`src/rtl/axis_pkt_arbiter.sv`:
```
// Packet-level round-robin arbiter sharing one registered AXI-stream output among NUM_PORTS sources.
// Optional macro AXIS_ARB_SRC_TAG_EN stamps the granted port index into the low bits of m_user.
module axis_pkt_arbiter #(
    parameter int unsigned NUM_PORTS  = 4,
    parameter int unsigned DATA_WIDTH = 64,
    parameter int unsigned DEST_WIDTH = 7,
    parameter int unsigned USER_WIDTH = 7
) (
    input  logic                                  clk,
    input  logic                                  rst,
    input  logic [NUM_PORTS*DATA_WIDTH-1:0]       s_data,
    input  logic [NUM_PORTS*DEST_WIDTH-1:0]       s_dest,
    input  logic [NUM_PORTS*(DATA_WIDTH>>3)-1:0]  s_keep,
    input  logic [NUM_PORTS*USER_WIDTH-1:0]       s_user,
    input  logic [NUM_PORTS-1:0]                  s_last,
    input  logic [NUM_PORTS-1:0]                  s_valid,
    output logic [NUM_PORTS-1:0]                  s_ready,
    output logic [DATA_WIDTH-1:0]                 m_data,
    output logic [DEST_WIDTH-1:0]                 m_dest,
    output logic [(DATA_WIDTH>>3)-1:0]            m_keep,
    output logic [USER_WIDTH-1:0]                 m_user,
    output logic                                  m_last,
    output logic                                  m_valid,
    input  logic                                  m_ready,
    output logic [$clog2(NUM_PORTS)-1:0]          grant_idx,
    output logic                                  busy
);

    localparam int unsigned KEEP_WIDTH = DATA_WIDTH >> 3;
    localparam int unsigned IDX_W      = $clog2(NUM_PORTS);
    localparam logic [IDX_W-1:0] LAST_IDX = IDX_W'(NUM_PORTS - 1);

    typedef enum logic {
        IDLE = 1'b0,
        BUSY = 1'b1
    } state_e;

    state_e                 state_q, state_d;
    logic [IDX_W-1:0]       grant_q, grant_d;
    logic [IDX_W-1:0]       last_grant_q, last_grant_d;
    logic [IDX_W-1:0]       pick_idx;
    logic [IDX_W-1:0]       cand;
    logic                   pick_vld;
    logic                   sel_valid;
    logic                   sel_last;
    logic                   accept;

    logic                   m_valid_q, m_valid_d;
    logic                   m_last_q, m_last_d;
    logic [DATA_WIDTH-1:0]  m_data_q, m_data_d;
    logic [DEST_WIDTH-1:0]  m_dest_q, m_dest_d;
    logic [KEEP_WIDTH-1:0]  m_keep_q, m_keep_d;
    logic [USER_WIDTH-1:0]  m_user_q, m_user_d;
    logic [USER_WIDTH-1:0]  user_c;

`ifdef AXIS_ARB_SRC_TAG_EN
    if (USER_WIDTH < IDX_W) begin : g_user_width_chk
        $error("axis_pkt_arbiter: USER_WIDTH too narrow to carry the source tag");
    end
`endif

    // Round-robin pick: first requester after the last completed grant, with wrap.
    always_comb begin
        pick_vld = 1'b0;
        pick_idx = last_grant_q;
        cand     = '0;
        for (int unsigned i = 1; i <= NUM_PORTS; i++) begin
            cand = IDX_W'((32'(last_grant_q) + i) % NUM_PORTS);
            if (!pick_vld && s_valid[cand]) begin
                pick_vld = 1'b1;
                pick_idx = cand;
            end
        end
    end

    assign sel_valid = s_valid[grant_q];
    assign sel_last  = s_last[grant_q];

    always_ff @(posedge clk) begin
        if (rst) begin
            state_q      <= IDLE;
            grant_q      <= LAST_IDX;
            last_grant_q <= LAST_IDX;
        end else begin
            state_q      <= state_d;
            grant_q      <= grant_d;
            last_grant_q <= last_grant_d;
        end
    end

    always_comb begin
        state_d      = state_q;
        grant_d      = grant_q;
        last_grant_d = last_grant_q;
        case (state_q)
            IDLE: begin
                if (pick_vld) begin
                    grant_d = pick_idx;
                    state_d = BUSY;
                end
            end
            BUSY: begin
                if (accept && sel_last) begin
                    state_d      = IDLE;
                    last_grant_d = grant_q;
                end
            end
            default: state_d = IDLE;
        endcase
    end

    // Only the granted port sees ready, and only when the output slot is free or draining.
    always_comb begin
        s_ready = '0;
        accept  = 1'b0;
        if (state_q == BUSY) begin
            s_ready[grant_q] = ~m_valid_q | m_ready;
            accept           = sel_valid & (~m_valid_q | m_ready);
        end
    end

    always_comb begin
        m_valid_d = m_valid_q & ~m_ready;
        m_last_d  = m_last_q;
        m_data_d  = m_data_q;
        m_dest_d  = m_dest_q;
        m_keep_d  = m_keep_q;
        m_user_d  = m_user_q;
        user_c    = s_user[32'(grant_q)*USER_WIDTH +: USER_WIDTH];
`ifdef AXIS_ARB_SRC_TAG_EN
        user_c[IDX_W-1:0] = grant_q;
`endif
        if (accept) begin
            m_valid_d = 1'b1;
            m_last_d  = sel_last;
            m_data_d  = s_data[32'(grant_q)*DATA_WIDTH +: DATA_WIDTH];
            m_dest_d  = s_dest[32'(grant_q)*DEST_WIDTH +: DEST_WIDTH];
            m_keep_d  = s_keep[32'(grant_q)*KEEP_WIDTH +: KEEP_WIDTH];
            m_user_d  = user_c;
        end
    end

    always_ff @(posedge clk) begin
        if (rst) begin
            m_valid_q <= 1'b0;
            m_last_q  <= 1'b0;
            m_data_q  <= '0;
            m_dest_q  <= '0;
            m_keep_q  <= '0;
            m_user_q  <= '0;
        end else begin
            m_valid_q <= m_valid_d;
            m_last_q  <= m_last_d;
            m_data_q  <= m_data_d;
            m_dest_q  <= m_dest_d;
            m_keep_q  <= m_keep_d;
            m_user_q  <= m_user_d;
        end
    end

    assign m_valid   = m_valid_q;
    assign m_last    = m_last_q;
    assign m_data    = m_data_q;
    assign m_dest    = m_dest_q;
    assign m_keep    = m_keep_q;
    assign m_user    = m_user_q;
    assign grant_idx = grant_q;
    assign busy      = (state_q == BUSY);

endmodule

```
`config.mk`:
```
export PLATFORM = ihp-sg13g2
export DESIGN_NAME = axis_pkt_arbiter
export DESIGN_NICKNAME = d
export VERILOG_FILES = /design/src/rtl/axis_pkt_arbiter.sv
export SDC_FILE = /design/constraint.sdc
export NUM_CORES = 1
export LEC_CHECK = 0
export BUFFER_PORTS_ARGS = -buffer_cell sg13g2_buf_2
export CORE_ASPECT_RATIO = 0.5
export CORE_MARGIN = 24
export CORE_UTILIZATION = 41
export DETAILED_ROUTE_END_ITERATION = 6
export GPL_TIMING_DRIVEN = 0
export PLACE_DENSITY = 0.88
export SETUP_SLACK_MARGIN = 0.02
export SYNTH_ARGS = -nofsm -noshare
export SYNTH_HDL_FRONTEND = slang
export SYNTH_SLANG_ARGS = --single-unit
```
`constraint.sdc`:
```
create_clock -name clk -period 1.1 [get_ports clk]
set_input_delay 0.055 -clock clk [delete_from_list [all_inputs] [get_ports clk]]
set_output_delay 0.055 -clock clk [all_outputs]
set_load 0.01 [all_outputs]
```
==> key figures, run 1 <==
Place
  – Port-buffer cells: 449
  – Post-DP HPWL: 40,500 um
  – Gpl congestion: 0.572
  – Pre-CTS WS: -0.740 ns

Yosys
  – Area fraction of the dominant cell type after synthesis: 0.401
  – Post-Synthesis Cells: 540
  – Synth top area cells: dfrbpq_1 40%, mux4_1 29%, nand2_1 10%
  – Netlist cell types: 26
  – Synth Cell Area: 11,400 sq um
  – Cell taking the most area after synthesis: dfrbpq_1
  – Syn. warnings: 1
  – Mean Syn Cell Area: roughly 21 sq um
  – Sequential share of the synthesized area: 0.401
  – Synthesis-stage register bit count: 93
  – Main synth FF type: dfrbpq_1

Critical path
  – Crit path kind: reg -> reg
  – CP Max Fanout: 8
  – WP data required: 1.26 ns
  – Element type at the critical path start: flop
  – Crit end category: flop
  – Reg2reg setup slack: -0.18 ns
  – Arrival @ worst endpoint: 1.44 ns

Floorplanning
  – Num tapcells: 0
  – Die area: 47,000 sq um
  – Die Wd: 283 um
  – Cell Rows: 30
  – Die Ht: 166 um
  – IO Count: 450
  – Core ar.: roughly 27,000 sq um
  – Initial Utilization: 0.426

Power and ir drop
  – Power share of the combinational group: 0.313
  – PD cells: 623 nW/um^2
  – Sw frac: 0.232
  – Clk pwr share: 0.278
  – Maximum VDD drop: between 10,000 and 15,000 uV
  – Reg power frac: 0.409
  – LEAKAGE: ~650 nW
  – Internal: 9.57 mW
  – Psw: 2.89 mW

Layout
  – Area delta synth->final: 76.0%
  – Most frequent cells in the layout: 462 x buf_2, 116 x nand2_2, 93 x tiehi, 91 x dfrbpq_1, 87 x mux4_1
  – Antenna Cells: 0
  – Final nets: 1,538
  – Layout fillers: approximately 1,000
  – Share of cells above drive strength 1: 0.637
  – Most common cell after layout, fill and taps aside: buf_2

Drt
  – Final WL: between 50,000 and 60,000 um
  – Pre-Repair DR Iteration Count: 4
  – DRC errors left: 0
  – DR iter-0 viols: 808
  – Drt wl/cell: ~45 um
  – Via count: 7,753
  – Vias per cell: 6.48
  – Final ANT Viol Nets: 0

Status
  – Failing checks: fanout limit, setup timing
  – Outcome: finished with violations

Clock network
  – Max clock buf depth: 2
  – H-tree levels: 4
  – Clock-pin slew on the worst setup and hold paths: 0.03 ns
  – TritonCTS clock tree: done
  – Clock Latency Late Sink: 0.29 ns
  – # clock sinks: 93
  – Clock root buffer master: buf_8
  – CTS buffer count: 17

STA
  – RSZ-0062 raised after global routing: true
  – Final cycle utilization of the critical path: 1.16
  – Fin Hold WS: 0.0428 ns
  – Max-fanout violation count: 1
  – Max Clock Skew: between 0.005 and 0.006 ns
  – # setup viols final: between 90 and 100
  – Min cycle time layout: roughly 1.3 ns
  – Final Max Slew Viols: 0
  – Worst-Margin Slew: 0.393 ns
  – Slew HR: 0.843
  – Final WS setup: -0.181 ns
  – Final Hold Viols: 0
  – Highest clock rate: 0.781 GHz

Global routing
  – Global Route Usage Sum: 0.135
  – Initial antenna violation count: 0
  – First-pass GRT wire length: around 70,000 um
  – Overflow after GRT: 0
  – Vias in the first global route: 7,487
  – Largest net degree at the start of global routing: 17

Run
  – # Max-Cap Violations: 0

Worst hold path
  – Worst hold-check path type: in -> reg
## synthesized netlist by cell type (all sizes together) (2+ instances only)
cell type	instances
a21oi	89
nor3	3
nor2	5
inv	4
nor2b	2
or2	2
nand2b	3
buf	53
mux2	4
nand3	2
mux4	87
dfrbpq	93
o21ai	5
nand2	178
a21o	5
## repair_timing
action | CTS | global route
hold buffers | 0 | 0
endpoints found under the setup margin | 95 | 94
resized for setup | 265 | 119
pin swaps | 43 | 26
setup buffers | 34 | 17
## flip-flops by register name, summed over array words and instances (netlist names)
register      flops
m_data           64
m_keep            8
m_dest            7
m_user            7
grant_idx         2
last_grant_q      2
busy              1
m_last            1
m_valid           1
## power groups by stage
stage                     Combinational (mW)  Clock (mW)  Sequential, mW
after floorplan                         1.60           0            5.13
after global placement                  2.62           0            5.09
after CTS                               3.56        3.46            5.08
after global routing                    4.07        3.61            5.12
after detailed placement                2.79           0            5.10
final                                   3.90        3.46            5.10
## path summary, 6_finish.rpt
check,depth (start not counted),to,from
min,4,last_grant_q[1],rst
max,9,m_dest[0],grant_idx[0]
min reg2reg,2,m_data[7],m_data[7]
max reg2reg,9,m_dest[0],grant_idx[0]
## final cells by class
type	count	area [sq um]	share of cell area
Buffer	42	860	0.0430
Clock buffer	29	836	0.0418
Clock inverter	3	16.3	0.000817
Inverter	4	34.5	0.00172
Multi-Input combinational cell	389	6630	0.332
Sequential cell	93	4560	0.228
Tie cell	93	675	0.0338
Timing Repair Buffer	543	6380	0.319
## critical path: stages (launching register included)
cell	delay, ns
dfrbpq_2	0.22
mux4_1	0.26
nand3_1	0.08
buf_8	0.10
buf_16	0.08
buf_16	0.07
buf_16	0.06
buf_1	0.10
nand2_2	0.09
a21oi_2	0.09
## layer usage
metal | GRT usage | wire (um) | share of wire | up-vias
Metal2 | 0.398 | 31500 | 0.59 | 3853
Metal4 | 0.0170 | 5440 | 0.10 | 0
Metal3 | 0.154 | 16400 | 0.31 | 557
Metal1 | - | - | - | 3343
Metal5 | 0 | 0 | 0 | -
## cell families after synthesis
family / share of synthesized area
other: 0.000639
buffers and inverters: 0.0725
and+or+nand+nor: 0.136
AOI/OAI and AO/OA: 0.0915
DFF: 0.401
muxes: 0.298
## stage by stage
step,total power [mW],utilization,instance area (sq um),cells,TNS (ns)
floorplan,6.73,-,12000,632,0
global placement,7.71,0.604,16100,1081,-2.27
detailed placement,7.89,0.617,16500,1130,-48.89
CTS,12.1,0.727,19400,1188,-5.28
global route,12.8,0.750,20000,1196,-12.51
finish,12.5,0.750,20000,1196,-8.06
Note: power is estimated with default switching activity, not from simulation.
==> run 2: changes to the inputs <==
--- a/config.mk
+++ b/config.mk
@@ -11,7 +11,8 @@
 export CORE_UTILIZATION = 41
 export DETAILED_ROUTE_END_ITERATION = 6
 export GPL_TIMING_DRIVEN = 0
-export PLACE_DENSITY = 0.88
+export HOLD_SLACK_MARGIN = 0.15
+export PLACE_DENSITY = 0.86
 export SETUP_SLACK_MARGIN = 0.02
 export SYNTH_ARGS = -nofsm -noshare
 export SYNTH_HDL_FRONTEND = slang
==> run 2 against run 1 <==
  * Wire length grew 41%
  * Register-to-register slack lost 0.20 ns
  * Clock-buffer cell count is the same
  * Largest cell class unchanged
  * Cell area grew 20%
  * Setup slack lost 0.20 ns
  * Cell count grew 21%
  * Non-clock buffer count grew 256
  * The flow still finishes with violations (fanout limit, setup timing)
  * Combinational power grew 20%
==> key figures, run 2 (same netlist as run 1, synthesis figures left out) <==
Critical path
  – Reg2reg setup slack: -0.38 ns
  – Arrival @ worst endpoint: approximately 1.7 ns
  – Crit path kind: reg -> reg
  – CP max stage cell: mux4_1
  – WP data required: around 1.3 ns
  – Worst-path cell chain: mux4_1 -> nand3_1 -> buf_8 -> buf_16 -> buf_1 -> buf_8 -> buf_16 -> nand2_1 -> a21oi_2
  – Critical Path Max Stage Delay: 0.26 ns
  – Worst Path Buf+Inv: 5
  – Element type at the critical path start: flop
  – Crit path max-delay family: buffers and inverters
  – CP Max Fanout: 8
  – Crit end category: flop
  – R2R Path Start: grant_idx[0]
  – Worst Reg-to-Reg Cells: 9
  – Worst R2R End: m_data[60]

Global routing
  – GRT Metal2 Usage: 0.487
  – First-pass GRT wire length: 88,000 um
  – Vias in the first global route: 9,147
  – Top Usage Layer GRT: Metal2
  – Initial antenna violation count: 0
  – Metal3 usage: 0.183
  – Metal4 usage: 0.0614
  – Global Route Usage Sum: 0.173
  – Largest net degree at the start of global routing: 17
  – Overflow after GRT: 0

Layout
  – Max FFs per register: 64
  – Final nets: 1,794
  – Most frequent cells in the layout: 457 x buf_2, 264 x dlygate4sd3_1, 93 x tiehi, 91 x nand2_2, 91 x dfrbpq_1
  – Area delta synth->final: 110%
  – Most common cell after layout, fill and taps aside: buf_2
  – Share of cells above drive strength 1: 0.496
  – Post-route insts no fill: 1,452
  – Layout fillers: ~520
  – Cell area after layout: 23,900 sq um
  – Antenna Cells: 0

Drt
  – Final WL: 75,300 um
  – Via count: 10,384
  – Pre-Repair DR Iteration Count: 7
  – Final ANT Viol Nets: 0
  – Vias per cell: a little over 7
  – DRC errors left: 0
  – DR iter-0 viols: 1,578
  – Drt wl/cell: slightly above 50 um

Floorplanning
  – Initial Utilization: 0.426
  – Die Ht: 166 um
  – Num tapcells: 0
  – Die area: 47,000 sq um
  – Die Wd: 283 um
  – Cell Rows: 30
  – IO Count: 450
  – Core ar.: about 27,000 sq um

Place
  – DP Area: 16,400 sq um
  – Post-DP HPWL: 39,600 um
  – Pre-CTS WS: -0.758 ns
  – Placed insts: 1,128
  – Gpl congestion: around 0.62
  – Port-buffer cells: ~450

STA
  – Max Clock Skew: 0.00586 ns
  – Final Max Slew Viols: 0
  – RSZ-0062 raised after global routing: true
  – Max-fanout violation count: 1
  – Final cycle utilization of the critical path: 1.35
  – Slew HR: 0.872
  – Worst-Margin Slew: 0.320 ns
  – Highest clock rate: 0.676 GHz
  – Final WS setup: -0.380 ns
  – Final Hold Viols: 0
  – # setup viols final: 96
  – Min cycle time layout: 1.48 ns

Clock network
  – TritonCTS clock tree: done
  – CTS buffer count: 17
  – Clock root buffer master: buf_8
  – H-tree levels: 4
  – Clock-pin slew on the worst setup and hold paths: 0.03 ns
  – Max clock buf depth: 2
  – # clock sinks: 93
  – Clock Latency Late Sink: about 0.3 ns

Worst hold path
  – Worst hold-check path type: in -> reg
  – Hold depth: 4
  – Hold EP: m_data[38]
  – Hold wc startpoint: s_data[102]

Power and ir drop
  – PD cells: 561 nW/um^2
  – LEAKAGE: 538 nW
  – Maximum VDD drop: 4960 uV
  – Final Power: ~13 mW

Status
  – Outcome: finished with violations
  – Failing checks: fanout limit, setup timing

Run
  – # Max-Cap Violations: 0
[run 2: cell types whose count changed in the layout (fill, tap and decap cells not counted), sizes merged]
cell	previous run	this run
dlygate4sd3	0	264
buf	614	606
[run 2: area by class of cell]
class	count	area [sq um]	share of cell area
plain buffers	45	844	0.0353
inverters	4	23.6	0.000986
clock inverters	3	16.3	0.000683
repair buffers	796	10500	0.437
multi-input cells	389	6500	0.272
clock buffers	29	836	0.0350
flip-flops and latches	93	4560	0.191
tie cells	93	675	0.0282
[run 2: report_power, final]
group | internal (mW) | total (mW) | switching, mW
combinational | 2.72 | 4.67 | 1.95
clock | 2.31 | 3.63 | 1.32
sequential | 4.96 | 5.12 | 0.169
total | 9.98 | 13.4 | 3.43
[run 2: worst max path at each step]
stage                 start               to  slack (ns)  depth (start not counted)
3_5_place_dp   grant_idx[1]       m_data[32]       -0.76                          8
4_1_cts        grant_idx[0]  last_grant_q[1]       -0.08                          8
5_1_grt        grant_idx[0]       m_data[60]       -0.41                          9
2_1_floorplan  grant_idx[0]       m_data[41]        0.03                          8
3_3_place_gp   grant_idx[0]        m_data[6]       -0.14                          6
6_report       grant_idx[0]       m_data[60]       -0.38                          9
[run 2: what timing repair did]
action | CTS | global route
setup buffers | 16 | 20
pin swaps | 19 | 24
hold endpoints to repair | 87 | 28
cloned | 0 | 0
hold buffers | 235 | 29
resized for setup | 179 | 142
endpoints found under the setup margin | 96 | 97
[run 2: per-stage QoR]
| step | hold slack (ns) | util | TNS, ns |
|---|---|---|---|
| detailed placement | 0.288 | 0.617 | -51.60 |
| global route | 0.137 | 0.897 | -28.72 |
| CTS | 0.100 | 0.843 | -3.64 |
| global placement | 0.286 | 0.604 | -2.18 |
| finish | 0.143 | 0.897 | -27.47 |
| floorplan | 0.228 | - | 0 |
[run 2: worst register-to-register path: stages (launching register included)]
cell      delay (ns)
dfrbpq_2        0.19
mux4_1          0.26
nand3_1         0.24
buf_8           0.15
buf_16          0.08
buf_1           0.11
buf_8           0.10
buf_16          0.08
nand2_1         0.06
a21oi_2         0.07
[run 2: layer usage]
layer   vias up  routed length [um]
Metal1     3860                   -
Metal3     1328               22500
Metal5        -                 543
Metal2     5135               36900
Metal4       61               15300
==> run 3: changes to the inputs <==
--- a/config.mk
+++ b/config.mk
@@ -13,7 +13,9 @@
 export GPL_TIMING_DRIVEN = 0
 export HOLD_SLACK_MARGIN = 0.15
 export PLACE_DENSITY = 0.86
+export RECOVER_POWER = 50
 export SETUP_SLACK_MARGIN = 0.02
 export SYNTH_ARGS = -nofsm -noshare
 export SYNTH_HDL_FRONTEND = slang
 export SYNTH_SLANG_ARGS = --single-unit
+export TNS_END_PERCENT = 10
==> run 3 against run 2 <==
  * The run still ends with fanout limit, setup timing unresolved
  * Utilization down 1.9 points
  * Sequential cell count unchanged
  * Clock-buffer cell count unchanged
  * Register-to-register slack better by 0.096 ns
  * Sequential share of layout area up 0.42 points
  * Global-route usage down 0.38 points
  * Die area unchanged
  * Combinational power down 5.6%
  * Sequential power about the same
  * Wire length down 3.4%
  * Non-clock buffer count down 10
  * First-iteration DRC count down 2.9%
==> key figures, run 3 (same netlist as run 1, synthesis figures left out) <==
Floorplanning
  – Num tapcells: 0
  – Cell Rows: 30
  – Die Wd: roughly 280 um
  – Die Ht: between 150 and 200 um
  – Core ar.: 26,700 sq um
  – IO Count: 450
  – Initial Utilization: 0.426
  – Die area: ~47,000 sq um

Global routing
  – Initial antenna violation count: 0
  – Overflow after GRT: 0
  – Vias in the first global route: 8,996
  – Largest net degree at the start of global routing: 17
  – Global Route Usage Sum: 0.169
  – First-pass GRT wire length: 85,900 um

Clock network
  – Max clock buf depth: 2
  – # clock sinks: 93
  – H-tree levels: 4
  – Clock-pin slew on the worst setup and hold paths: 0.03 ns
  – CTS buffer count: 17
  – Clock root buffer master: buf_8
  – TritonCTS clock tree: done
  – Clock Latency Late Sink: 0.30 ns

Layout
  – Most common cell after layout, fill and taps aside: buf_2
  – Cell area after layout: ~23,000 sq um
  – Most frequent cells in the layout: 414 x buf_2, 266 x dlygate4sd3_1, 93 x tiehi, 91 x dfrbpq_1
  – Final nets: 1,784
  – Layout fillers: 630
  – Max FFs per register: 64
  – Area delta synth->final: 106%
  – Antenna Cells: 0
  – Post-route insts no fill: 1,442
  – Fin util: 0.877
  – Share of cells above drive strength 1: 0.460

Status
  – Outcome: finished with violations
  – Failing checks: fanout limit, setup timing

Drt
  – DRC errors left: 0
  – Vias per cell: 7.06
  – DR iter-0 viols: 1,532
  – Via count: 10,177
  – Final ANT Viol Nets: 0
  – Routed wl Metal3: 21,200 um
  – Metal2 layer wirelength in the final routing: 35,700 um
  – Drt wl/cell: roughly 50 um
  – Wire length on Metal4: 15,400 um
  – Final WL: 72,700 um
  – Pre-Repair DR Iteration Count: 5

Power and ir drop
  – PD cells: ~560 nW/um^2
  – Maximum VDD drop: ~11,000 uV
  – LEAKAGE: 541 nW

STA
  – RSZ-0062 raised after global routing: true
  – Slew HR: 0.877
  – Final Hold Viols: 0
  – Max-fanout violation count: 1
  – # setup viols final: 96
  – Final Max Slew Viols: 0
  – Worst-Margin Slew: 0.308 ns
  – Final WS setup: -0.284 ns
  – Max Clock Skew: approximately 0.0057 ns
  – Highest clock rate: 0.723 GHz
  – Final cycle utilization of the critical path: 1.26
  – Min cycle time layout: 1.38 ns

Worst hold path
  – Hold depth: 4
  – Worst hold-check path type: in -> reg
  – Hold wc startpoint: s_dest[17]

Critical path
  – Crit. Startpoint: grant_idx[0]
  – Critical Path Max Stage Delay: 0.24 ns
  – WP data required: 1.27 ns
  – Arrival @ worst endpoint: 1.56 ns
  – Crit path max-delay family: buffers and inverters
  – Worst Reg-to-Reg Cells: 9
  – Most frequent CP cell: buf_16
  – Reg2reg setup slack: -0.28 ns
  – Element type at the critical path start: flop
  – CP Max Fanout: 8
  – R2R Path Start: grant_idx[0]
  – Worst-path cell chain: mux4_1 -> nand3_1 -> buf_8 -> buf_16 -> buf_16 -> buf_16 -> buf_1 -> nand2_1 -> a21oi_1
  – Crit path kind: reg -> reg
  – Crit end category: flop
  – Crit. path cell count: 9
  – Worst Path Buf+Inv: 5
  – CP max stage cell: mux4_1

Place
  – Gpl congestion: 0.623
  – Port-buffer cells: 449
  – Pre-CTS WS: -0.758 ns
  – Post-DP HPWL: around 40,000 um
  – Placed insts: between 1,000 and 1,500
  – DP Area: 16,400 sq um

Run
  – # Max-Cap Violations: 0
[run 3: cell types whose count changed in the layout (fill, tap and decap cells not counted), sizes merged]
cell,change
dlygate4sd3,+2
buf,-12
[run 3: cell type report]
type	instances	area, sq um	share of cell area
clock buffer	29	836	0.0358
multi-input combinational	389	6470	0.276
tie	93	675	0.0289
clock inverter	3	16.3	0.000698
sequential	93	4560	0.195
timing repair buffer	780	9900	0.423
inverter	4	23.6	0.00101
buffer	51	920	0.0393
[run 3: layer usage]
metal   up-vias  global-route usage  part of all wire
Metal5        -                   0            0.0047
Metal4       64              0.0604              0.21
Metal3     1351               0.176              0.29
Metal2     4927               0.479              0.49
Metal1     3835                   -                 -
[run 3: through the flow]
step | TNS (ns) | power, mW | hold WS, ns
after floorplan | 0 | 6.73 | 0.228
after CTS | -4.07 | 12.2 | 0.100
after global routing | -19.86 | 13.4 | 0.123
after detailed placement | -51.60 | 7.87 | 0.288
final | -16.78 | 13.1 | 0.139
after global placement | -2.18 | 7.70 | 0.286
[run 3: final timing paths]
| kind | end |
|---|---|
| setup / recovery | m_dest[1] |
| hold / removal | m_dest[3] |
| setup reg to reg | m_dest[1] |
| hold reg to reg | m_data[12] |
[run 3: worst register-to-register path, stage by stage, from the launching register on]
cell and delay, ns:
dfrbpq_2 0.21, mux4_1 0.24, nand3_1 0.20, buf_8 0.14, buf_16 0.09, buf_16 0.08
buf_16 0.07, buf_1 0.09, nand2_1 0.07, a21oi_1 0.09
[run 3: power by group]
| part | internal (mW) | switching, mW |
|---|---|---|
| sequential | 4.96 | 0.162 |
| combinational | 2.54 | 1.87 |
| clock | 2.31 | 1.30 |
[run 3: repair_timing]
action	CTS	global route
setup buffers	7	9
hold endpoints to repair	88	27
gates resized for setup	138	137
pin swaps	13	11
setup endpoints to repair	96	97
hold buffers	234	32
